`src/rtl/noc_pkg.sv`:
```
// ---------------------------------------------------------------------------
// noc_pkg
// Shared definitions for the NoC local ejection/injection buffers.
//   NOC_FLIT_W    : default flit data width
//   NOC_PKT_FLITS : default flits per packet (also receive RAM depth)
//   NOC_ADDR_W    : default RAM address width (2**NOC_ADDR_W >= NOC_PKT_FLITS)
//   state_e       : packet FSM encoding, common to the injector side
// ---------------------------------------------------------------------------
package noc_pkg;

    localparam int NOC_FLIT_W    = 20;
    localparam int NOC_PKT_FLITS = 30;
    localparam int NOC_ADDR_W    = 5;

    typedef enum logic [1:0] {
        ST_IDLE = 2'd0,
        ST_RECV = 2'd1,
        ST_DONE = 2'd2
    } state_e;

endpackage : noc_pkg

```
`src/rtl/datain_buf_ram.sv`:
```
// ---------------------------------------------------------------------------
// datain_buf_ram
// Simple dual-port RAM: one write port, one synchronous read port, read-first.
//   clk      : clock, both ports on posedge
//   rst_n    : asynchronous active-low reset of the read data register only
//   we       : write enable
//   wr_addr  : write address
//   wr_data  : write data
//   rd_addr  : read address
//   rd_data  : registered read data (1-cycle latency)
// The array holds 2**ADDR_W words so any address is in bounds; range
// limiting against the packet length is done by the caller.
// ---------------------------------------------------------------------------
module datain_buf_ram #(
    parameter int DATA_W = 20,
    parameter int ADDR_W = 5
) (
    input  logic              clk,
    input  logic              rst_n,
    input  logic              we,
    input  logic [ADDR_W-1:0] wr_addr,
    input  logic [DATA_W-1:0] wr_data,
    input  logic [ADDR_W-1:0] rd_addr,
    output logic [DATA_W-1:0] rd_data
);

    logic [DATA_W-1:0] mem [0:(1<<ADDR_W)-1];
    logic [DATA_W-1:0] rd_data_q;

    always_ff @(posedge clk) begin
        if (we) begin
            mem[wr_addr] <= wr_data;
        end
    end

    // Non-blocking read of the same array gives read-first behaviour on a
    // same-address collision: the old word is returned.
    always_ff @(posedge clk or negedge rst_n) begin
        if (!rst_n) begin
            rd_data_q <= '0;
        end else begin
            rd_data_q <= mem[rd_addr];
        end
    end

    assign rd_data = rd_data_q;

endmodule : datain_buf_ram

```
`src/rtl/datain_buf.sv`:
```
// ---------------------------------------------------------------------------
// datain_buf
// Receive-side packet sink for a NoC node's local ejection port. Captures a
// fixed-length packet of flits into RAM, accumulates a wrapping checksum and
// reports completion and protocol errors. Always ready (no back-pressure).
//   clk       : clock
//   RST       : asynchronous active-low reset
//   enable    : receive enable
//   clear     : synchronous return to IDLE, zeroes count/checksum/flags
//   datain    : incoming flit
//   in_valid  : datain valid this cycle
//   rd_addr   : readback address
//   rd_data   : readback data, registered; 0 for addresses past the packet
//   recv_cnt  : flits accepted so far
//   checksum  : sum of accepted flits modulo 2**FLIT_W
//   done      : full packet received
//   drop_err  : sticky, in_valid while enable low before the packet finished
//   ovf_err   : sticky, in_valid after the packet finished
// ---------------------------------------------------------------------------
module datain_buf
    import noc_pkg::*;
#(
    parameter int FLIT_W    = NOC_FLIT_W,
    parameter int PKT_FLITS = NOC_PKT_FLITS,
    parameter int ADDR_W    = NOC_ADDR_W
) (
    input  logic              clk,
    input  logic              RST,
    input  logic              enable,
    input  logic              clear,
    input  logic [FLIT_W-1:0] datain,
    input  logic              in_valid,
    input  logic [ADDR_W-1:0] rd_addr,
    output logic [FLIT_W-1:0] rd_data,
    output logic [ADDR_W-1:0] recv_cnt,
    output logic [FLIT_W-1:0] checksum,
    output logic              done,
    output logic              drop_err,
    output logic              ovf_err
);

    state_e              state_q,    state_d;
    logic [ADDR_W-1:0]   wr_addr_q,  wr_addr_d;
    logic [ADDR_W-1:0]   recv_cnt_q, recv_cnt_d;
    logic [FLIT_W-1:0]   checksum_q, checksum_d;
    logic                done_q,     done_d;
    logic                drop_err_q, drop_err_d;
    logic                ovf_err_q,  ovf_err_d;
    logic                rd_oor_q,   rd_oor_d;

    logic                accept;
    logic [FLIT_W-1:0]   ram_rd_data;

    // clear wins over everything, so a flit presented with it is never written.
    assign accept = in_valid && enable && (state_q != ST_DONE) && !clear;

    always_comb begin
        state_d    = state_q;
        wr_addr_d  = wr_addr_q;
        recv_cnt_d = recv_cnt_q;
        checksum_d = checksum_q;
        done_d     = done_q;
        drop_err_d = drop_err_q;
        ovf_err_d  = ovf_err_q;

        if (clear) begin
            state_d    = ST_IDLE;
            wr_addr_d  = '0;
            recv_cnt_d = '0;
            checksum_d = '0;
            done_d     = 1'b0;
            drop_err_d = 1'b0;
            ovf_err_d  = 1'b0;
        end else begin
            unique case (state_q)
                ST_IDLE, ST_RECV: begin
                    if (accept) begin
                        recv_cnt_d = recv_cnt_q + ADDR_W'(1);
                        checksum_d = checksum_q + datain;
                        // Covers the single-flit packet too: IDLE goes
                        // straight to DONE when the last address is 0.
                        if (wr_addr_q == ADDR_W'(PKT_FLITS - 1)) begin
                            state_d   = ST_DONE;
                            wr_addr_d = '0;
                            done_d    = 1'b1;
                        end else begin
                            state_d   = ST_RECV;
                            wr_addr_d = wr_addr_q + ADDR_W'(1);
                        end
                    end else if (in_valid && !enable) begin
                        drop_err_d = 1'b1;
                    end
                end
                ST_DONE: begin
                    if (in_valid) begin
                        ovf_err_d = 1'b1;
                    end
                end
                default: begin
                    state_d = ST_IDLE;
                end
            endcase
        end
    end

    // Remember whether the address being read lies past the packet so the
    // RAM word can be masked in the same cycle it appears.
    always_comb begin
        rd_oor_d = (int'(rd_addr) >= PKT_FLITS);
    end

    always_ff @(posedge clk or negedge RST) begin
        if (!RST) begin
            state_q    <= ST_IDLE;
            wr_addr_q  <= '0;
            recv_cnt_q <= '0;
            checksum_q <= '0;
            done_q     <= 1'b0;
            drop_err_q <= 1'b0;
            ovf_err_q  <= 1'b0;
            rd_oor_q   <= 1'b0;
        end else begin
            state_q    <= state_d;
            wr_addr_q  <= wr_addr_d;
            recv_cnt_q <= recv_cnt_d;
            checksum_q <= checksum_d;
            done_q     <= done_d;
            drop_err_q <= drop_err_d;
            ovf_err_q  <= ovf_err_d;
            rd_oor_q   <= rd_oor_d;
        end
    end

    datain_buf_ram #(
        .DATA_W (FLIT_W),
        .ADDR_W (ADDR_W)
    ) u_ram (
        .clk     (clk),
        .rst_n   (RST),
        .we      (accept),
        .wr_addr (wr_addr_q),
        .wr_data (datain),
        .rd_addr (rd_addr),
        .rd_data (ram_rd_data)
    );

    assign rd_data  = rd_oor_q ? '0 : ram_rd_data;
    assign recv_cnt = recv_cnt_q;
    assign checksum = checksum_q;
    assign done     = done_q;
    assign drop_err = drop_err_q;
    assign ovf_err  = ovf_err_q;

endmodule : datain_buf

```
`config.mk`:
```
export PLATFORM = asap7
export DESIGN_NAME = datain_buf
export DESIGN_NICKNAME = d
export VERILOG_FILES = /design/src/rtl/noc_pkg.sv /design/src/rtl/datain_buf_ram.sv /design/src/rtl/datain_buf.sv
export SDC_FILE = /design/constraint.sdc
export NUM_CORES = 1
export LEC_CHECK = 0
export BUFFER_PORTS_ARGS = -buffer_cell BUFx2_ASAP7_75t_R
export CAP_MARGIN = 10
export CORE_UTILIZATION = 30
export CORNER = BC
export CTS_CLUSTER_DIAMETER = 20
export DETAILED_ROUTE_END_ITERATION = 8
export MAX_ROUTING_LAYER = M5
export PLACE_DENSITY = 0.55
export SKIP_CTS_REPAIR_TIMING = 1
export SLEW_MARGIN = 0
export SYNTH_ARGS = -nofsm -noshare
export SYNTH_HDL_FRONTEND = slang
export SYNTH_HIERARCHICAL = 1
export SYNTH_MINIMUM_KEEP_SIZE = 0
export SYNTH_SLANG_ARGS = --single-unit
```
`constraint.sdc`:
```
# times in ps, capacitances in fF
create_clock -name clk -period 230 [get_ports clk]
set_input_delay 11.5 -clock clk [delete_from_list [all_inputs] [get_ports clk]]
set_output_delay 11.5 -clock clk [all_outputs]
set_load 2 [all_outputs]
```
`asap7_excerpts/config.mk`:
```
# From asap7/config.mk (excerpt)
# A value set with ?= is a default, which the design's own settings replace.
export DONT_USE_CELLS          = *x1p*_ASAP7* *xp*_ASAP7*
export DONT_USE_CELLS          += SDF* ICG*
export MIN_ROUTING_LAYER       ?= M2
export MIN_CLK_ROUTING_LAYER   ?= M4
export MAX_ROUTING_LAYER       ?= M7
```
`asap7_excerpts/tech.lef`:
```
# From asap7/lef/asap7_tech_1x_201209.lef (excerpt)
LAYER M2
  TYPE ROUTING ;
  DIRECTION HORIZONTAL ;
  WIDTH 0.018 ;
  PITCH 0.045 0.036 ;
END M2
LAYER M3
  TYPE ROUTING ;
  DIRECTION VERTICAL ;
  PITCH 0.036 ;
  WIDTH 0.018 ;
END M3
LAYER M4
  TYPE ROUTING ;
  DIRECTION HORIZONTAL ;
  PITCH 0.048 ;
  WIDTH 0.024 ;
END M4
LAYER M5
  TYPE ROUTING ;
  DIRECTION VERTICAL ;
  PITCH 0.048 ;
  WIDTH 0.024 ;
END M5
LAYER M6
  TYPE ROUTING ;
  DIRECTION HORIZONTAL ;
  PITCH 0.064 ;
  WIDTH 0.032 ;
END M6
LAYER M7
  TYPE ROUTING ;
  DIRECTION VERTICAL ;
  PITCH 0.064 ;
  WIDTH 0.032 ;
  TYPE ROUTING ;
  DIRECTION VERTICAL ;
END M7
# From asap7/lef/asap7sc7p5t_28_R_1x_220121a.lef (excerpt)
SITE asap7sc7p5t
  CLASS CORE ;
  SIZE 0.054 BY 0.270 ;
END asap7sc7p5t
```
`asap7_excerpts/setRC.tcl`:
```
# From asap7/setRC.tcl (excerpt)
# kohm/um and fF/um, for estimates until the routed wires are extracted.
set_layer_rc -layer M2 -resistance 4.62311E-02 -capacitance 1.84542E-01
set_layer_rc -layer M3 -resistance 3.63251E-02 -capacitance 1.53955E-01
set_layer_rc -layer M4 -resistance 2.03083E-02 -capacitance 1.89434E-01
set_layer_rc -layer M5 -resistance 1.93005E-02 -capacitance 1.71593E-01
set_layer_rc -layer M6 -resistance 1.18619E-02 -capacitance 1.76146E-01
set_layer_rc -layer M7 -resistance 1.25311E-02 -capacitance 1.47030E-01
set_wire_rc -signal -resistance 3.23151E-02 -capacitance 1.73323E-01
set_wire_rc -clock -resistance 5.13971E-02 -capacitance 1.44549E-01
```
`asap7_excerpts/cells.lib`:
```
/* Parts of the Liberty data used for synthesis and timing (excerpt, values as in the source). It
   holds, for a selection of cell families, the type with the most total area after synthesis of the
   first run. Some cells of the worst setup path after synthesis of the first run are included. Some
   of that path's arcs have their delay table, in full. Where several tables fit an arc's edges, the
   slowest sets its delay; tables that set no delay on this path are left out. Further tables are
   examples, with their first few index points only. Units and nominal conditions, the same in each
   file, are given once. Other cells, attributes and tables are omitted. */
/* asap7/lib/NLDM/asap7sc7p5t_AO_RVT_FF_nldm_211120.lib.gz */
library (asap7sc7p5t_AO_RVT_FF_nldm_211120) {
  delay_model : table_lookup;
  capacitive_load_unit (1,ff);
  leakage_power_unit : "1pW";
  time_unit : "1ps";
  voltage_unit : "1V";
  input_threshold_pct_fall : 50;
  input_threshold_pct_rise : 50;
  nom_temperature : 0;
  nom_voltage : 0.77;
  output_threshold_pct_fall : 50;
  output_threshold_pct_rise : 50;
  slew_lower_threshold_pct_fall : 10;
  slew_lower_threshold_pct_rise : 10;
  slew_upper_threshold_pct_fall : 90;
  slew_upper_threshold_pct_rise : 90;
  operating_conditions (PVT_0P77V_0C) {
    process : 1;
    temperature : 0;
    voltage : 0.77;
  }
  cell (AO21x1_ASAP7_75t_R) {
    area : 0.08748;
    leakage_power () {
      value : 82.0151;
    }
    pin (Y) {
      direction : output;
      function : "(A1 * A2) + (B)";
    }
    pin (A1) {
      direction : input;
      capacitance : 0.620008;
    }
    pin (A2) {
      direction : input;
      capacitance : 0.634173;
    }
    pin (B) {
      direction : input;
      capacitance : 0.634463;
    }
  }
}
/* asap7/lib/NLDM/asap7sc7p5t_OA_RVT_FF_nldm_211120.lib.gz */
library (asap7sc7p5t_OA_RVT_FF_nldm_211120) {
  cell (OA211x2_ASAP7_75t_R) {
    area : 0.11664;
    leakage_power () {
      value : 109.87;
    }
    pin (Y) {
      direction : output;
      function : "(A1 * B * C) + (A2 * B * C)";
    }
    pin (A1) {
      direction : input;
      capacitance : 0.541166;
    }
    pin (A2) {
      direction : input;
      capacitance : 0.570419;
    }
    pin (B) {
      direction : input;
      capacitance : 0.437017;
    }
    pin (C) {
      direction : input;
      capacitance : 0.447261;
    }
  }
}
/* asap7/lib/NLDM/asap7sc7p5t_SIMPLE_RVT_FF_nldm_211120.lib.gz */
library (asap7sc7p5t_SIMPLE_RVT_FF_nldm_250407) {
  lu_table_template (delay_template_7x7) {
    variable_1 : input_net_transition;
    variable_2 : total_output_net_capacitance;
  }
  power_lut_template (power_template_7x7) {
    variable_1 : input_transition_time;
    variable_2 : total_output_net_capacitance;
  }
  cell (AND2x2_ASAP7_75t_R) {
    area : 0.08748;
    pin (Y) {
      direction : output;
      function : "(A * B)";
      timing () {
        related_pin : "A";
        timing_sense : positive_unate;
        timing_type : combinational;
        cell_rise (delay_template_7x7) {
          index_1 ("5, 10, 20, 40, 80, 160, 320");
          index_2 ("1.44, 2.88, 5.76, 11.52, 23.04, 46.08, 92.16");
          values ( \
            "14.6598, 17.17, 21.5001, 29.4075, 44.7369, 75.1888, 135.979", \
            "15.6383, 18.1461, 22.4705, 30.3905, 45.7243, 76.1816, 136.974", \
            "17.3846, 19.9057, 24.2429, 32.1739, 47.51, 77.9639, 138.773", \
            "19.8962, 22.4671, 26.8813, 34.9042, 50.2666, 80.7151, 141.524", \
            "23.2849, 25.939, 30.4172, 38.4643, 53.8928, 84.4278, 145.21", \
            "27.1954, 30.0272, 34.6335, 42.7842, 58.2199, 88.7112, 149.591", \
            "30.6448, 33.8535, 38.8418, 47.1981, 62.8445, 93.355, 154.276" \
          );
        }
      }
    }
    pin (A) {
      direction : input;
      capacitance : 0.565527;
    }
    pin (B) {
      direction : input;
      capacitance : 0.577011;
    }
  }
  cell (FAx1_ASAP7_75t_R) {
    area : 0.20412;
    pin (CON) {
      direction : output;
      function : "(!A * !B) + (!A * !CI) + (!B * !CI)";
      timing () {
        related_pin : "CI";
        timing_sense : negative_unate;
        timing_type : combinational;
        when : "(A * !B)";
        cell_fall (delay_template_7x7) {
          index_1 ("5, 10, 20, 40, 80, 160, 320");
          index_2 ("0.72, 1.44, 2.88, 5.76, 11.52, 23.04, 46.08");
          values ( \
            "10.9892, 14.0294, 19.9788, 31.7355, 55.1373, 101.879, 195.346", \
            "12.4386, 15.5025, 21.48, 33.2613, 56.6808, 103.44, 196.913", \
            "15.3452, 18.5059, 24.4997, 36.3204, 59.7828, 106.553, 200.036", \
            "19.2568, 23.4233, 30.4684, 42.4802, 65.9482, 112.765, 206.252", \
            "24.2047, 29.6151, 38.8998, 53.9053, 78.3794, 125.249, 218.742", \
            "30.1801, 37.2975, 49.3791, 69.267, 100.411, 150.234, 243.798", \
            "37.2115, 46.3424, 62.2412, 88.3059, 129.615, 193.806, 293.949" \
          );
        }
      }
    }
    pin (SN) {
      direction : output;
      function : "(A * B * !CI) + (A * !B * CI) + (!A * B * CI) + (!A * !B * !CI)";
    }
    pin (A) {
      direction : input;
      capacitance : 2.04328;
    }
    pin (B) {
      direction : input;
      capacitance : 2.24198;
    }
    pin (CI) {
      direction : input;
      capacitance : 1.65129;
    }
  }
  cell (NAND2x1_ASAP7_75t_R) {
    area : 0.08748;
    cell_leakage_power : 73.0228;
    leakage_power () {
      value : 73.0228;
    }
    pin (Y) {
      direction : output;
      function : "(!A) + (!B)";
      internal_power () {
        related_pin : "B";
        rise_power (power_template_7x7) {
          index_1 ("5, 10, 20");
          index_2 ("0.72, 1.44");
          values ( \
            "0.258992, 0.283162", \
            "0.236216, 0.257186", \
            "0.228164, 0.240709" \
          );
        }
      }
    }
    pin (A) {
      direction : input;
      capacitance : 1.07898;
    }
    pin (B) {
      direction : input;
      capacitance : 1.08055;
    }
  }
  cell (OR3x1_ASAP7_75t_R) {
    area : 0.08748;
    pin (Y) {
      direction : output;
      function : "(A) + (B) + (C)";
      timing () {
        related_pin : "C";
        timing_sense : positive_unate;
        timing_type : combinational;
        cell_fall (delay_template_7x7) {
          index_1 ("5, 10, 20, 40, 80, 160, 320");
          index_2 ("0.72, 1.44, 2.88, 5.76, 11.52, 23.04, 46.08");
          values ( \
            "19.7481, 22.3152, 26.5745, 33.9556, 47.627, 74.3527, 127.546", \
            "20.6325, 23.1986, 27.4568, 34.8433, 48.5186, 75.2448, 128.466", \
            "22.3352, 24.8895, 29.1497, 36.5426, 50.231, 76.9363, 130.167", \
            "24.8863, 27.5249, 31.9081, 39.4055, 53.1461, 79.8719, 133.097", \
            "28.8688, 31.6153, 36.1276, 43.787, 57.6517, 84.5071, 137.781", \
            "35.5537, 38.5003, 43.2339, 51.0964, 65.1403, 92.0723, 145.468", \
            "46.9844, 50.262, 55.4162, 63.687, 78.1133, 105.19, 158.615" \
          );
        }
      }
    }
    pin (A) {
      direction : input;
      capacitance : 0.653695;
    }
    pin (B) {
      direction : input;
      capacitance : 0.613187;
    }
    pin (C) {
      direction : input;
      capacitance : 0.646268;
    }
  }
}
/* asap7/lib/NLDM/asap7sc7p5t_SEQ_RVT_FF_nldm_220123.lib */
library (asap7sc7p5t_SEQ_RVT_FF_nldm_220123) {
  power_lut_template (passive_power_template_7x1) {
    variable_1 : input_transition_time;
  }
  cell (DFFHQNx1_ASAP7_75t_R) {
    area : 0.2916;
    leakage_power () {
      value : 150.698;
    }
    pin (QN) {
      direction : output;
      function : "IQN";
    }
    pin (CLK) {
      direction : input;
      capacitance : 0.52201;
      internal_power () {
        when : "(!D * !QN)";
        fall_power (passive_power_template_7x1) {
          index_1 ("5, 10, 20");
          values ( \
            "0.729938, 0.724046, 0.718802" \
          );
        }
      }
    }
    pin (D) {
      direction : input;
      capacitance : 0.62135;
    }
    ff (IQN,IQNN) {
      clocked_on : "CLK";
      next_state : "!D";
    }
  }
}
```
== Word-level counts from Yosys, hierarchy flattened ==
Memory sizes are Yosys's and may differ from the RTL's. A register that Yosys moved wholly into a read port is not among the register bits.
Cells that the tools add are included.

* Add/sub/neg operators: 3
* Magnitude comparators: 1
* Equal/unequal tests: 7
* Muxes and demuxes: 28
* Reductions and logical operators: 20

{| class="wikitable"
|+ Operators by type and width
! operator !! count
|-
| 20-bit two-way mux || 4
|-
| 5-bit two-way mux || 7
|-
| 20-bit adder || 1
|-
| 1-bit two-way mux || 13
|-
| 2-bit nonzero test || 6
|-
| 5-bit by 1-bit adder with 5-bit output, second input constant || 2
|-
| 2-bit two-way mux || 3
|-
| 2-bit != test, second input constant || 3
|-
| 2-bit AND reduction || 3
|-
| 3-bit AND reduction || 2
|-
| 5-bit equality test, second input constant || 1
|-
| 5-bit >= comparator, second input constant || 1
|-
| 1-bit logical AND || 4
|-
| 2-bit one-hot mux with 2 select lines || 1
|-
| 1-bit zero test || 3
|-
| 3-bit != test, second input constant || 1
|-
| 2-bit by 1-bit equality test with 1-bit output, second input constant || 1
|-
| 2-bit equality test, second input constant || 1
|-
| 2-bit zero test || 1
|-
| 2-bit OR reduction || 1
|}

* Register bits after elaboration: 36
* Memory bits (writable): 640
* Bits of input ports: 30
* Output and inout port bits: 48
* Logic and storage cells: 68
* Memories kept: 1

{| class="wikitable"
|+ Memories
! name !! depth !! bits a word !! read ports !! clocked after Yosys merged registers in !! wr ports !! RTL line !! source
|-
| u_ram.mem || 32 || 20 || 1 || 1 || 1 || datain_buf_ram.sv:27 || <nowiki>logic [DATA_W-1:0] mem [0:(1<<ADDR_W)-1];</nowiki>
|}

== Longest topological paths before layout ==
Gate-level depths: netlist of the first run.

* Word-level depth: 6
* Mapped depth: 11
* Mapped depth without buffers: 11

== Cells and area by module ==
The synthesis of the first run kept the hierarchy.

{| class="wikitable"
|+ Modules (own cells, without submodules)
! module !! times used !! cells an instance !! area each (um^2)
|-
| datain_buf_ram || 1 || 3470 || 439.295
|-
| datain_buf || 1 || 416 || 51.132
|}

== Worst setup path before layout of the first run ==
No wires, ideal clock.

* Kind: register -> register
* Start point: register checksum_q[0] (netlist: checksum[0])
* End point: register checksum_q[12] (netlist: checksum[12])
* Library setup time: 15.3 ps
* Arrival: 244.0 ps
* Slack: -29.4 ps
* Cell stages (with the launch flop): 12
* Path buffers: 0
* Clock period less this slack: 259.4 ps
* Cell sequence: DFFASRHQNx1 > INVx1 > AND2x2 > FAx1 > INVx1 > MAJx2 > MAJx2 > AO211x2 > AO21x1 > XNOR2x2 > OR3x1 > OAI21x1

* Word-level cells in the longest chain between the ends: 4

{| class="wikitable"
|+ Ends and longest elaborated chain
! what !! RTL line !! source
|-
| start: declaration || datain_buf.sv:45 || <nowiki>logic [FLIT_W-1:0] checksum_q, checksum_d;</nowiki>
|-
| start signal: assignment || datain_buf.sv:126 || <nowiki>checksum_q <= checksum_d;</nowiki>
|-
| 20-bit adder || datain_buf.sv:79 || <nowiki>checksum_d = checksum_q + datain;</nowiki>
|-
| 20-bit two-way mux || datain_buf.sv:77 || <nowiki>if (accept) begin</nowiki>
|-
| 20-bit two-way mux || datain_buf.sv:75 || <nowiki>unique case (state_q)</nowiki>
|-
| 20-bit two-way mux || datain_buf.sv:66 || <nowiki>if (clear) begin</nowiki>
|}

No other way between the ends. The select of a mux whose other input is x is not followed.
A chain may end at the register's enable or synchronous reset.

== Worst setup path after layout of the first run ==
* Start point: register checksum_q[0] (netlist: checksum[0])
* End point: register checksum_q[14] (netlist: checksum[14])

The elaborated chain is that of the path after synthesis.

== Cells and area after synthesis of the first run, for the excerpt's cell types ==
{| class="wikitable"
|+ Instances and area
! library cell !! count !! area (um^2)
|-
| DFFHQNx1 || 640 || 186.624
|-
| NAND2x1 || 526 || 46.014
|-
| AO21x1 || 484 || 42.340
|-
| OA211x2 || 329 || 38.375
|-
| OR3x1 || 105 || 9.185
|-
| AND2x2 || 68 || 5.949
|-
| FAx1 || 1 || 0.204
|-
| other types (38) || 1733 || 161.736
|-
| all cells || 3886 || 490.427
|}

== Cell delays on the worst setup path before layout of the first run ==
No wires, ideal clock.

* Kind: register -> register
* Clock arrival at the launching flip-flop: 0.0 ps

{| class="wikitable"
|+ Arcs
! library cell !! arc !! transitions !! slew at the input (ps) !! fanout !! load (fF) !! cell delay (ps)
|-
| DFFASRHQNx1 || CLK to QN || rise to fall || 0.0 || 3 || 1.91 || 41.0
|-
| INVx1 || A to Y || fall to rise || 21.6 || 3 || 3.19 || 17.3
|-
| AND2x2 || A to Y || rise to rise || 23.4 || 1 || 1.65 || 18.2
|-
| FAx1 || CI to CON || rise to fall || 9.3 || 2 || 1.68 || 16.3
|-
| INVx1 || A to Y || fall to rise || 29.3 || 1 || 1.24 || 12.4
|-
| MAJx2 || B to Y || rise to rise || 14.9 || 1 || 1.07 || 20.5
|-
| MAJx2 || C to Y || rise to rise || 8.4 || 4 || 4.52 || 23.0
|-
| AO211x2 || A1 to Y || rise to rise || 18.1 || 3 || 2.25 || 25.9
|-
| AO21x1 || A1 to Y || rise to rise || 12.0 || 1 || 1.01 || 14.4
|-
| XNOR2x2 || B to Y || rise to fall || 9.5 || 2 || 1.74 || 26.2
|-
| OR3x1 || C to Y || fall to fall || 9.3 || 1 || 1.38 || 22.9
|-
| OAI21x1 || B to Y || fall to rise || 12.1 || 1 || 0.62 || 5.9
|}

* Arrival: 244.0 ps
* Data required time: 214.7 ps
* Slack: -29.4 ps

==> impl_metrics.xml, run 1 <==
<?xml version="1.0" encoding="UTF-8"?>
<metrics>
  <group name="outcome">
    <metric name="outcome" unit="">finished with violations</metric>
    <metric name="failed_checks" unit="">setup timing</metric>
  </group>
  <group name="clocking">
    <metric name="clk_root_buffer_cell" unit="">BUFx8_ASAP7_75t_R</metric>
    <metric name="cts_buffer_depth" unit="">3</metric>
    <metric name="clk_transition_reported_paths" unit="ps">14</metric>
    <metric name="cts_tree" unit="">built</metric>
    <metric name="h-tree-depth" unit="">2</metric>
    <metric name="clkSinkCount" unit="">696</metric>
    <metric name="cts_buffers" unit="">39</metric>
    <metric name="clk_latency" unit="ps">76</metric>
  </group>
  <group name="floorplan">
    <metric name="floorplan.die.height" unit="um">42.4</metric>
    <metric name="initial_core_util" unit="%">30.2</metric>
    <metric name="die_x" unit="um">42.4</metric>
    <metric name="dieArea" unit="um^2">1800</metric>
    <metric name="fp.coreArea" unit="um^2">1620</metric>
    <metric name="io_pins" unit="">78</metric>
    <metric name="fp_rows" unit="">149</metric>
  </group>
  <group name="synthesis">
    <metric name="synth-async-reset-ratio" unit="%">8.05</metric>
    <metric name="yosys_register_bits" unit="">696</metric>
    <metric name="synth.largest_area_cell" unit="">DFFHQNx1_ASAP7_75t_R</metric>
    <metric name="yosysTopAreaCellShare" unit="%">38.1</metric>
    <metric name="synth.most_common_cell" unit="">DFFHQNx1_ASAP7_75t_R</metric>
    <metric name="synth_area_per_cell" unit="um^2">0.126</metric>
    <metric name="synthFlopType" unit="">DFFHQNx1_ASAP7_75t_R</metric>
    <metric name="yosysWarnings" unit="">33</metric>
    <metric name="syn_area" unit="um^2">490</metric>
    <metric name="ys_types" unit="">45</metric>
    <metric name="post_synth_main_area_contributors" unit="">DFFHQNx1_ASAP7_75t_R 38%, NAND2x1_ASAP7_75t_R 9.4%, AO21x1_ASAP7_75t_R 8.6%</metric>
    <metric name="yosys-top-cells-count" unit="">640 x DFFHQNx1_ASAP7_75t_R, 526 x NAND2x1_ASAP7_75t_R, 484 x AO21x1_ASAP7_75t_R</metric>
    <metric name="postSynthCellCount" unit="">3886</metric>
    <metric name="synth_seq_area_share" unit="%">42.4</metric>
  </group>
  <group name="placed_design">
    <metric name="placed_cells_incl_taps" unit="">4276</metric>
    <metric name="detailedPlace.worstSlack" unit="ps">-32.1</metric>
    <metric name="gpl.final_weighted_congestion" unit="">0.605</metric>
    <metric name="port_buffers" unit="">77</metric>
    <metric name="placed_cell_area" unit="um^2">506</metric>
    <metric name="dpl.hpwl" unit="um">7220</metric>
  </group>
  <group name="timing">
    <metric name="setup_ws" unit="ps">-32.3</metric>
    <metric name="fin_setup_tns" unit="ps">-2103</metric>
    <metric name="timing.max_slew.rel_slack" unit="%">58.9</metric>
    <metric name="report.final.hold_viol_count" unit="">0</metric>
    <metric name="worst_slew_pin_slew" unit="ps">131</metric>
    <metric name="final-max-slew-violation-count" unit="">0</metric>
    <metric name="period_minus_slack" unit="ps">262</metric>
    <metric name="grt_setup_unrepaired" unit="">true</metric>
    <metric name="fin_clk_skew" unit="ps">8.34</metric>
    <metric name="max_freq" unit="MHz">3810</metric>
    <metric name="setup_viol_count_final" unit="">370</metric>
    <metric name="fin_crit_sh" unit="%">114</metric>
  </group>
  <group name="power">
    <metric name="clkPwrFrac" unit="%">38.0</metric>
    <metric name="combPwrFrac" unit="%">12.7</metric>
    <metric name="p_switching" unit="mW">2.41</metric>
    <metric name="power_density" unit="nW/um^2">17000</metric>
    <metric name="p_leak" unit="nW">417</metric>
    <metric name="ir_worst_vdd" unit="uV">6260</metric>
    <metric name="cellInternalPower" unit="mW">7.19</metric>
    <metric name="total_power" unit="mW">9.60</metric>
    <metric name="switching_share_of_power" unit="%">25.1</metric>
    <metric name="sequentialPowerShare" unit="%">49.3</metric>
  </group>
  <group name="setup_path">
    <metric name="timing.critical_path.to_type" unit="">flop</metric>
    <metric name="timing.critical_path.arrival" unit="ps">321</metric>
    <metric name="cp_max_fo" unit="">4</metric>
    <metric name="worst-setup-path-type" unit="">reg2reg</metric>
    <metric name="critPathLaunchType" unit="">flop</metric>
    <metric name="worstPathRequired" unit="ps">288</metric>
  </group>
  <group name="layout">
    <metric name="area_growth_from_synthesis_to_layout" unit="%">14.8</metric>
    <metric name="finalInstanceArea" unit="um^2">563</metric>
    <metric name="non_filler_instance_count_after_layout" unit="">4526</metric>
    <metric name="n_antenna_cell" unit="">0</metric>
    <metric name="layout-drive-gt1-share" unit="%">34.5</metric>
    <metric name="nNetsFinal" unit="">4156</metric>
  </group>
  <group name="global_route">
    <metric name="grt_pass1_vias" unit="">28552</metric>
    <metric name="grtUsageTotal" unit="%">9.12</metric>
    <metric name="grt_start_max_net_pins" unit="">55</metric>
    <metric name="grt.overflow.total" unit="">0</metric>
    <metric name="grt_pass1_wl" unit="um">16200</metric>
  </group>
  <group name="route">
    <metric name="ant_nets" unit="">0</metric>
    <metric name="route.layer.m2.wl" unit="um">5320</metric>
    <metric name="m3_wire_length" unit="um">5930</metric>
    <metric name="firstDrtPassIters" unit="">4</metric>
    <metric name="wl_per_cell" unit="um">2.67</metric>
    <metric name="m4_length" unit="um">694</metric>
    <metric name="detail_route.vias_per_cell" unit="">7.48</metric>
    <metric name="drt_iter0_markers" unit="">680</metric>
    <metric name="via_count" unit="">33863</metric>
    <metric name="post-route-drc-count" unit="">0</metric>
    <metric name="routed_wirelength" unit="um">12100</metric>
  </group>
  <group name="run">
    <metric name="drv_cap" unit="">0</metric>
  </group>
  <group name="worst_hold_path">
    <metric name="hold_path_class" unit="">in2reg</metric>
  </group>
</metrics>
-- critical path, stage by stage (launching register included) --
cell and delay, ps:
DFFASRHQNx1_ASAP7_75t_R 50, INVx2_ASAP7_75t_R 9, AND2x4_ASAP7_75t_R 15, FAx1_ASAP7_75t_R 20, INVx1_ASAP7_75t_R 11, MAJx2_ASAP7_75t_R 20
MAJx2_ASAP7_75t_R 22, AOI21x1_ASAP7_75t_R 13, OA21x2_ASAP7_75t_R 24, XNOR2x2_ASAP7_75t_R 28, OR3x1_ASAP7_75t_R 23, OAI21x1_ASAP7_75t_R 6
-- state kept, by name, indices dropped and copies added (netlist names) --
signal / flops
ovf_err: 1
checksum: 20
rd_oor_q: 1
wr_addr_q: 5
done: 1
state_q: 2
u_ram/rd_data: 20
u_ram/mem: 640
drop_err: 1
recv_cnt: 5
-- worst paths after layout --
check,depth (start not counted),end,slack [ps],startpoint
hold / removal,6,checksum[17]$_DFFE_PN0P_,5,datain[17]
min in group asynchronous,6,state_q[0]$_DFFE_PN0P_,9,RST
max in group asynchronous,6,checksum[18]$_DFFE_PN0P_,189,RST
setup / recovery,11,checksum[14]$_DFFE_PN0P_,-32,checksum[0]$_DFFE_PN0P_
hold reg to reg,1,done$_DFFE_PN0P_,44,done$_DFFE_PN0P_
setup reg to reg,11,checksum[14]$_DFFE_PN0P_,-32,checksum[0]$_DFFE_PN0P_
-- cell type report --
cell class | count | area, um^2
inverters | 405 | 17.9
flip-flops and latches | 696 | 208
clock inverters | 6 | 0.831
multi-input cells | 2439 | 247
well taps | 373 | 10.9
tie cells | 56 | 2.45
fillers | 7442 | 1060
clock buffers | 63 | 16.0
repair buffers | 488 | 60.2
-- cell families (layout without fill, tap and decap cells) --
kind of cell	count (synthesis)	count (layout)	share of synthesized area (%)
AO/OA/AOI/OAI	1106	1106	23.3
XOR/XNOR	35	35	1.15
adder cells (fa/ha/maj)	6	6	0.175
buffers and inverters	749	962	9.68
flip-flops	696	696	42.4
other	2	56	0.0178
AND/OR/NAND/NOR	1292	1292	23.3
-- placed cells by master, fill, tap and decap left out, types with 4 or more instances in the layout --
cell type | Yosys | layout
AND2x2_ASAP7_75t_R | 68 | 62
AND3x1_ASAP7_75t_R | 108 | 104
AND4x1_ASAP7_75t_R | 16 | 12
AND4x2_ASAP7_75t_R | 1 | 5
AO21x1_ASAP7_75t_R | 484 | 484
AO221x1_ASAP7_75t_R | 26 | 26
AO22x1_ASAP7_75t_R | 6 | 6
AO32x1_ASAP7_75t_R | 6 | 6
AO33x2_ASAP7_75t_R | 20 | 20
AOI21x1_ASAP7_75t_R | 16 | 16
BUFx12_ASAP7_75t_R | 0 | 5
BUFx12f_ASAP7_75t_R | 21 | 66
BUFx16f_ASAP7_75t_R | 0 | 36
BUFx2_ASAP7_75t_R | 306 | 155
BUFx24_ASAP7_75t_R | 0 | 4
BUFx3_ASAP7_75t_R | 10 | 135
BUFx4_ASAP7_75t_R | 0 | 4
BUFx4f_ASAP7_75t_R | 3 | 20
BUFx6f_ASAP7_75t_R | 4 | 119
BUFx8_ASAP7_75t_R | 0 | 6
DFFASRHQNx1_ASAP7_75t_R | 56 | 56
DFFHQNx1_ASAP7_75t_R | 640 | 640
INVx1_ASAP7_75t_R | 397 | 392
INVx2_ASAP7_75t_R | 8 | 14
MAJx2_ASAP7_75t_R | 5 | 5
NAND2x1_ASAP7_75t_R | 526 | 414
NAND2x2_ASAP7_75t_R | 0 | 112
NOR2x1_ASAP7_75t_R | 395 | 327
NOR2x2_ASAP7_75t_R | 0 | 68
OA211x2_ASAP7_75t_R | 329 | 329
OA21x2_ASAP7_75t_R | 192 | 192
OAI21x1_ASAP7_75t_R | 16 | 16
OR2x2_ASAP7_75t_R | 18 | 10
OR2x6_ASAP7_75t_R | 0 | 8
OR3x1_ASAP7_75t_R | 105 | 101
OR3x2_ASAP7_75t_R | 0 | 4
OR4x1_ASAP7_75t_R | 48 | 48
TIEHIx1_ASAP7_75t_R | 2 | 56
XNOR2x2_ASAP7_75t_R | 27 | 27
XOR2x2_ASAP7_75t_R | 7 | 7
-- power by group through the flow --
stage | Combinational [mW] | Sequential [mW] | Clock, mW
floorplan | 0.934 | 4.86 | 0
global placement | 1.14 | 4.87 | 0
detailed placement | 1.14 | 4.87 | 0
CTS | 1.14 | 4.72 | 3.68
global route | 1.27 | 4.73 | 3.80
finish | 1.22 | 4.73 | 3.64
-- per-layer routing --
metal	track usage [%]	share of wire, %	vias to the layer above
M5	0.790	1.2	0
M4	1.39	5.7	102
M2	18.6	44	19166
M7	-	0	-
M3	13.4	49	1301
M1	-	-	13294
M6	-	0	0
-- per-stage QoR --
stage / hold WS, ps / utilization (%)
floorplan: -5.40 / -
global placement: 28.9 / 31.2
detailed placement: 29.2 / 31.2
CTS: -58.8 / 32.2
global route: -0.0186 / 34.7
finish: 4.99 / 34.7
Power figures use the tool's default switching activity.
==> inputs of run 2 (changes only) <==
--- a/config.mk
+++ b/config.mk
@@ -11,6 +11,7 @@
 export CORNER = BC
 export CTS_CLUSTER_DIAMETER = 20
 export DETAILED_ROUTE_END_ITERATION = 8
+export HOLD_SLACK_MARGIN = 15.0
 export MAX_ROUTING_LAYER = M5
 export PLACE_DENSITY = 0.55
 export SKIP_CTS_REPAIR_TIMING = 1
==> constraint.sdc (replaced) <==
# times in ps, capacitances in fF
create_clock -name clk -period 230 [get_ports clk]
set_input_delay 11.5 -clock clk [delete_from_list [all_inputs] [get_ports clk]]
set_output_delay 11.5 -clock clk [all_outputs]
set_load 0.5 [all_outputs]
==> run 2 against run 1 <==
The flow still finishes with violations (setup timing). Register-to-register slack got worse by 2 ps. Final cell count increased by 1.7%. Total power down 0.31%. Global-route usage down 0.19 points. Critical path depth is the same. Critical path type unchanged. Via count grew 0.73%. Largest cell class unchanged. Sequential power about the same. Clock power decreased by 1%. Die area stayed put. Combinational power hardly changed. Hold slack better by 13 ps. Sequential cell count is the same.
==> impl_metrics.xml, run 2 (synthesis gave the netlist of run 1 again) <==
<?xml version="1.0" encoding="UTF-8"?>
<metrics>
  <group name="route">
    <metric name="route.layer.m2.wl" unit="um">5170</metric>
    <metric name="detail_route.vias_per_cell" unit="">7.41</metric>
    <metric name="m3_wire_length" unit="um">5920</metric>
    <metric name="wl_per_cell" unit="um">2.59</metric>
    <metric name="via_count" unit="">34110</metric>
    <metric name="highest-signal-layer" unit="">M5</metric>
    <metric name="m4_length" unit="um">704</metric>
    <metric name="drt_iter0_markers" unit="">729</metric>
    <metric name="routed_wirelength" unit="um">11900</metric>
    <metric name="ant_nets" unit="">0</metric>
    <metric name="post-route-drc-count" unit="">0</metric>
    <metric name="firstDrtPassIters" unit="">4</metric>
  </group>
  <group name="setup_path">
    <metric name="worstPathRequired" unit="ps">289</metric>
    <metric name="timing.critical_path.to_type" unit="">flop</metric>
    <metric name="cp_max_fo" unit="">4</metric>
    <metric name="critPathLaunchType" unit="">flop</metric>
    <metric name="crit_path_cell_chain" unit="">INVx1 &gt; AND2x2 &gt; FAx1 &gt; INVx1 &gt; MAJx2 &gt; MAJx2 &gt; AOI21x1 &gt; OA21x2 &gt; XNOR2x2 &gt; OR3x1 &gt; OAI21x1</metric>
    <metric name="timing.critical_path.slowest_stage_cell" unit="">DFFASRHQNx1_ASAP7_75t_R</metric>
    <metric name="critical_path.max_stage_delay" unit="ps">48</metric>
    <metric name="worst-setup-path-type" unit="">reg2reg</metric>
    <metric name="timing.critical_path.arrival" unit="ps">323</metric>
  </group>
  <group name="clocking">
    <metric name="cts_buffer_depth" unit="">3</metric>
    <metric name="cts_buffers" unit="">38</metric>
    <metric name="cts_tree" unit="">built</metric>
    <metric name="clk_transition_reported_paths" unit="ps">21</metric>
    <metric name="clk_latency" unit="ps">78</metric>
    <metric name="h-tree-depth" unit="">2</metric>
    <metric name="clk_root_buffer_cell" unit="">BUFx8_ASAP7_75t_R</metric>
    <metric name="clkSinkCount" unit="">696</metric>
  </group>
  <group name="layout">
    <metric name="largest_register_ff_count" unit="">640</metric>
    <metric name="mostFrequentLayoutCells" unit="">640 x DFFHQNx1_ASAP7_75t_R, 483 x AO21x1_ASAP7_75t_R, 393 x INVx1_ASAP7_75t_R</metric>
    <metric name="layout-drive-gt1-share" unit="%">37.2</metric>
    <metric name="non_filler_instance_count_after_layout" unit="">4603</metric>
    <metric name="n_antenna_cell" unit="">0</metric>
    <metric name="mostFrequentLayoutCell" unit="">DFFHQNx1_ASAP7_75t_R</metric>
    <metric name="area_growth_from_synthesis_to_layout" unit="%">16.8</metric>
    <metric name="nNetsFinal" unit="">4232</metric>
    <metric name="largest_register" unit="">u_ram/mem</metric>
    <metric name="finalInstanceArea" unit="um^2">573</metric>
  </group>
  <group name="placed_design">
    <metric name="port_buffers" unit="">77</metric>
    <metric name="dpl.hpwl" unit="um">7210</metric>
    <metric name="placed_cell_area" unit="um^2">510</metric>
    <metric name="placed_cells_incl_taps" unit="">4308</metric>
    <metric name="gpl.final_weighted_congestion" unit="">0.611</metric>
  </group>
  <group name="power">
    <metric name="ir_worst_vdd" unit="uV">6560</metric>
    <metric name="power_density" unit="nW/um^2">16700</metric>
    <metric name="clkPwrFrac" unit="%">37.5</metric>
    <metric name="p_leak" unit="nW">425</metric>
    <metric name="combPwrFrac" unit="%">13.0</metric>
    <metric name="cellInternalPower" unit="mW">7.16</metric>
    <metric name="switching_share_of_power" unit="%">25.1</metric>
    <metric name="p_switching" unit="mW">2.40</metric>
    <metric name="sequentialPowerShare" unit="%">49.5</metric>
  </group>
  <group name="global_route">
    <metric name="grtUsageTotal" unit="%">8.94</metric>
    <metric name="grt_pass1_vias" unit="">28291</metric>
    <metric name="grt_pass1_wl" unit="um">15900</metric>
    <metric name="grt_start_max_net_pins" unit="">51</metric>
    <metric name="grt.overflow.total" unit="">0</metric>
  </group>
  <group name="timing">
    <metric name="setup_ws" unit="ps">-34.6</metric>
    <metric name="final-max-slew-violation-count" unit="">0</metric>
    <metric name="grt_setup_unrepaired" unit="">true</metric>
    <metric name="setup_viol_count_final" unit="">426</metric>
    <metric name="worst_slew_pin_slew" unit="ps">144</metric>
    <metric name="max_freq" unit="MHz">3780</metric>
    <metric name="report.final.hold_viol_count" unit="">0</metric>
    <metric name="fin_clk_skew" unit="ps">8.03</metric>
    <metric name="period_minus_slack" unit="ps">265</metric>
    <metric name="fin_crit_sh" unit="%">115</metric>
    <metric name="timing.max_slew.rel_slack" unit="%">55.0</metric>
  </group>
  <group name="floorplan">
    <metric name="fp.coreArea" unit="um^2">1620</metric>
    <metric name="floorplan.die.height" unit="um">42.4</metric>
    <metric name="dieArea" unit="um^2">1800</metric>
    <metric name="initial_core_util" unit="%">30.2</metric>
    <metric name="fp_rows" unit="">149</metric>
    <metric name="io_pins" unit="">78</metric>
    <metric name="die_x" unit="um">42.4</metric>
  </group>
  <group name="worst_hold_path">
    <metric name="hold_path_class" unit="">in2reg</metric>
  </group>
  <group name="outcome">
    <metric name="failed_checks" unit="">setup timing</metric>
    <metric name="outcome" unit="">finished with violations</metric>
  </group>
  <group name="run">
    <metric name="drv_cap" unit="">0</metric>
  </group>
</metrics>
## run 2: changes by cell type in the layout (fill, tap and decap cells not counted), sizes merged
cell,delta
BUF,+73
INV,+4
## run 2: final timing paths
| check | start | to | slack, ps | depth (start not counted) |
|---|---|---|---|---|
| worst min-delay path | datain[1] | checksum[1]$_DFFE_PN0P_ | 18 | 8 |
| min in group asynchronous | RST | checksum[17]$_DFFE_PN0P_ | 22 | 8 |
| worst min register to register | u_ram/mem[13][14]$_DFFE_PP_ | u_ram/mem[13][14]$_DFFE_PP_ | 45 | 2 |
| worst max register to register | checksum[0]$_DFFE_PN0P_ | checksum[14]$_DFFE_PN0P_ | -35 | 11 |
| max in group asynchronous | RST | u_ram/rd_data[5]$_DFF_PN0_ | 178 | 8 |
| worst max-delay path | checksum[0]$_DFFE_PN0P_ | checksum[14]$_DFFE_PN0P_ | -35 | 11 |
## run 2: worst max-delay path, delay by kind of cell, from the launching register on
family                   cells  cell delay (ps)
AND/OR/NAND/NOR              2               42
adder cells (fa/ha/maj)      3               63
flip-flops                   1               48
buffers and inverters        2               21
XOR/XNOR                     1               28
AO/OA/AOI/OAI                3               41
## run 2: final cells by class
cell class	instances	area, um^2
clock buffer	59	15.4
clock inverter	10	1.17
fill	7377	1050
inverter	405	17.9
multi-input combinational	2439	251
sequential	696	208
tap	373	10.9
tie	56	2.45
timing repair buffer	565	66.0
## run 2: power by group through the flow
stage	Clock [mW]	Sequential [mW]	Combinational (mW)
floorplan	0	4.86	0.918
global placement	0	4.87	1.13
CTS	3.63	4.72	1.14
global route	3.75	4.74	1.30
detailed placement	0	4.87	1.13
finish	3.59	4.73	1.24
## run 2: stage by stage
step	TNS [ps]	setup slack (ps)	util [%]	power, mW	hold slack, ps
finish	-2359	-34.6	35.2	9.57	17.6
global route	-5705	-38.4	35.2	9.78	16.1
CTS	-1803	-38.6	32.4	9.48	-68.0
detailed placement	-1245	-30.3	31.4	6.00	22.7
global placement	-833	-32.5	31.4	6.00	23.0
floorplan	-88.4	-20.6	-	5.78	-5.40
## run 2: routing by layer
| layer | global-route usage (%) | up-vias |
|---|---|---|
| M3 | 13.1 | 1233 |
| M7 | - | - |
| M2 | 18.1 | 19337 |
| M6 | - | 0 |
| M5 | 0.744 | 0 |
| M4 | 1.60 | 93 |
| M1 | - | 13447 |
==> inputs of run 3 (changes only) <==
--- a/config.mk
+++ b/config.mk
@@ -13,7 +13,7 @@
 export DETAILED_ROUTE_END_ITERATION = 8
 export HOLD_SLACK_MARGIN = 15.0
 export MAX_ROUTING_LAYER = M5
-export PLACE_DENSITY = 0.55
+export PLACE_DENSITY = 0.54
 export SKIP_CTS_REPAIR_TIMING = 1
 export SLEW_MARGIN = 0
 export SYNTH_ARGS = -nofsm -noshare
==> constraint.sdc (replaced) <==
# times in ps, capacitances in fF
create_clock -name clk -period 270 [get_ports clk]
set_input_delay 13.5 -clock clk [delete_from_list [all_inputs] [get_ports clk]]
set_output_delay 13.5 -clock clk [all_outputs]
set_load 0.5 [all_outputs]
==> run 3 against run 2 <==
The flow now finishes without violations. Hold slack better by 0.89 ps. Maximum frequency is 0.16% higher. Clock power is 11% lower. Sequential power is 15% lower. Clock skew is 0.65 ps lower. First-iteration DRC count is 3.8% higher. Final area is 9.1% lower.
==> impl_metrics.xml, run 3 (synthesis gave the netlist of run 1 again) <==
<?xml version="1.0" encoding="UTF-8"?>
<metrics>
  <group name="outcome">
    <metric name="outcome" unit="">finished clean</metric>
  </group>
  <group name="floorplan">
    <metric name="die_x" unit="um">42.4</metric>
    <metric name="floorplan.die.height" unit="um">42.4</metric>
    <metric name="fp.coreArea" unit="um^2">1620</metric>
    <metric name="initial_core_util" unit="%">30.2</metric>
    <metric name="fp_rows" unit="">149</metric>
    <metric name="io_pins" unit="">78</metric>
    <metric name="dieArea" unit="um^2">1800</metric>
  </group>
  <group name="layout">
    <metric name="layout-drive-gt1-share" unit="%">27.0</metric>
    <metric name="largest_register_ff_count" unit="">640</metric>
    <metric name="non_filler_instance_count_after_layout" unit="">4365</metric>
    <metric name="nNetsFinal" unit="">3994</metric>
    <metric name="n_antenna_cell" unit="">0</metric>
    <metric name="mostFrequentLayoutCell" unit="">DFFHQNx1_ASAP7_75t_R</metric>
    <metric name="largest_register" unit="">u_ram/mem</metric>
    <metric name="mostFrequentLayoutCells" unit="">640 x DFFHQNx1_ASAP7_75t_R, 526 x NAND2x1_ASAP7_75t_R, 484 x AO21x1_ASAP7_75t_R</metric>
    <metric name="area_growth_from_synthesis_to_layout" unit="%">6.16</metric>
  </group>
  <group name="global_route">
    <metric name="grtUsageTotal" unit="%">9.14</metric>
    <metric name="grt_start_max_net_pins" unit="">56</metric>
    <metric name="grt.overflow.total" unit="">0</metric>
    <metric name="grt_pass1_vias" unit="">28204</metric>
    <metric name="grt_pass1_wl" unit="um">16200</metric>
  </group>
  <group name="setup_path">
    <metric name="timing.critical_path.arrival" unit="ps">323</metric>
    <metric name="timing.critical_path.to_type" unit="">flop</metric>
    <metric name="cp_top_family" unit="">adder cells</metric>
    <metric name="worst-setup-path-type" unit="">reg2reg</metric>
    <metric name="timing.critical_path.slowest_stage_cell" unit="">DFFASRHQNx1_ASAP7_75t_R</metric>
    <metric name="critical_path.max_stage_delay" unit="ps">48</metric>
    <metric name="crit_path_cell_chain" unit="">INVx1 &gt; AND2x2 &gt; FAx1 &gt; INVx1 &gt; MAJx2 &gt; MAJx2 &gt; AOI21x1 &gt; OA21x2 &gt; XNOR2x2 &gt; OR3x1 &gt; OAI21x1</metric>
    <metric name="critPathLaunchType" unit="">flop</metric>
    <metric name="cp_max_fo" unit="">4</metric>
    <metric name="buffer_and_inverter_count_on_the_worst_path" unit="">2</metric>
    <metric name="worstPathRequired" unit="ps">329</metric>
  </group>
  <group name="placed_design">
    <metric name="placed_cells_incl_taps" unit="">4196</metric>
    <metric name="gpl.final_weighted_congestion" unit="">0.596</metric>
    <metric name="dpl.hpwl" unit="um">7020</metric>
    <metric name="port_buffers" unit="">77</metric>
  </group>
  <group name="route">
    <metric name="firstDrtPassIters" unit="">4</metric>
    <metric name="routed_wirelength" unit="um">11000</metric>
    <metric name="post-route-drc-count" unit="">0</metric>
    <metric name="ant_nets" unit="">0</metric>
    <metric name="drt_iter0_markers" unit="">757</metric>
    <metric name="via_count" unit="">32784</metric>
    <metric name="detail_route.vias_per_cell" unit="">7.51</metric>
    <metric name="wl_per_cell" unit="um">2.52</metric>
  </group>
  <group name="clocking">
    <metric name="cts_buffers" unit="">38</metric>
    <metric name="clk_transition_reported_paths" unit="ps">20</metric>
    <metric name="clk_latency" unit="ps">77</metric>
    <metric name="h-tree-depth" unit="">2</metric>
    <metric name="cts_tree" unit="">built</metric>
    <metric name="clk_root_buffer_cell" unit="">BUFx8_ASAP7_75t_R</metric>
    <metric name="cts_buffer_depth" unit="">3</metric>
    <metric name="clkSinkCount" unit="">696</metric>
  </group>
  <group name="timing">
    <metric name="fin_clk_skew" unit="ps">7.39</metric>
    <metric name="report.final.hold_viol_count" unit="">0</metric>
    <metric name="setup_viol_count_final" unit="">0</metric>
    <metric name="worst_slew_pin_slew" unit="ps">128</metric>
    <metric name="timing.max_slew.rel_slack" unit="%">60.1</metric>
    <metric name="final-max-slew-violation-count" unit="">0</metric>
    <metric name="period_minus_slack" unit="ps">264</metric>
    <metric name="max_freq" unit="MHz">3790</metric>
    <metric name="fin_setup_tns" unit="ps">0</metric>
    <metric name="fin_crit_sh" unit="%">97.8</metric>
    <metric name="grt_setup_unrepaired" unit="">true</metric>
  </group>
  <group name="run">
    <metric name="drv_cap" unit="">0</metric>
  </group>
  <group name="power">
    <metric name="ir_worst_vdd" unit="uV">5490</metric>
    <metric name="power_density" unit="nW/um^2">15600</metric>
    <metric name="p_leak" unit="nW">346</metric>
  </group>
  <group name="worst_hold_path">
    <metric name="hold_path_class" unit="">in2reg</metric>
  </group>
</metrics>
-- run 3: changes by cell type in the layout (fill, tap and decap cells not counted), moves of 23 or more --
cell / change
BUFx3_ASAP7_75t_R: -50
BUFx6f_ASAP7_75t_R: -81
NOR2x1_ASAP7_75t_R: +83
NAND2x2_ASAP7_75t_R: -157
BUFx2_ASAP7_75t_R: -23
BUFx12f_ASAP7_75t_R: -60
NAND2x1_ASAP7_75t_R: +157
NOR2x2_ASAP7_75t_R: -83
-- run 3: path summary, 6_finish.rpt --
| kind | start | to | slack, ps | depth (start not counted) |
|---|---|---|---|---|
| max in group asynchronous | RST | ovf_err$_DFFE_PN0P_ | 206 | 8 |
| max reg2reg | checksum[0]$_DFFE_PN0P_ | checksum[14]$_DFFE_PN0P_ | 6 | 11 |
| min | datain[5] | u_ram/mem[30][5]$_DFFE_PP_ | 19 | 5 |
| min reg2reg | done$_DFFE_PN0P_ | done$_DFFE_PN0P_ | 39 | 1 |
| max | checksum[0]$_DFFE_PN0P_ | checksum[14]$_DFFE_PN0P_ | 6 | 11 |
| min in group asynchronous | RST | checksum[18]$_DFFE_PN0P_ | 25 | 8 |
-- run 3: layout make-up --
cell class | count | area, um^2
clock buffers | 63 | 16.9
clock inverters | 6 | 0.452
fillers | 7364 | 1100
inverters | 405 | 17.8
multi-input cells | 2439 | 235
flip-flops and latches | 696 | 208
well taps | 373 | 10.9
tie cells | 56 | 2.45
repair buffers | 327 | 29.2
-- run 3: stage by stage --
step / setup WS [ps] / utilization, % / hold WS, ps / area [um^2] / total power, mW
after global placement: 6.34 / 30.5 / 32.7 / 496 / 5.06
after global routing: -1.71 / 32.0 / 15.2 / 521 / 8.34
final: 5.85 / 32.0 / 18.5 / 521 / 8.14
after detailed placement: 9.64 / 30.5 / 32.9 / 496 / 5.06
after floorplan: 17.1 / - / -3.40 / 493 / 4.92
after CTS: 3.95 / 31.6 / -55.5 / 513 / 8.16
-- run 3: power breakdown --
part / total, mW / switching, mW / internal (mW)
logic: 0.944 / 0.481 / 0.462
registers: 4.02 / 0.0759 / 3.94
clock network: 3.19 / 1.42 / 1.77
total: 8.14 / 1.97 / 6.17
-- run 3: metal layers --
metal / vias up / track usage [%] / wire length (um)
M7: - / - / 0
M2: 18534 / 18.8 / 5180
M4: 81 / 1.36 / 692
M1: 12971 / - / -
M3: 1198 / 13.5 / 5030
M6: 0 / - / 0
M5: 0 / 0.641 / 95
-- run 3: worst reg2reg max path: stages (launching register included) --
cell,delay (ps)
DFFASRHQNx1_ASAP7_75t_R,48
INVx1_ASAP7_75t_R,11
AND2x2_ASAP7_75t_R,18
FAx1_ASAP7_75t_R,19
INVx1_ASAP7_75t_R,12
MAJx2_ASAP7_75t_R,22
MAJx2_ASAP7_75t_R,24
AOI21x1_ASAP7_75t_R,13
OA21x2_ASAP7_75t_R,23
XNOR2x2_ASAP7_75t_R,30
OR3x1_ASAP7_75t_R,22
OAI21x1_ASAP7_75t_R,6
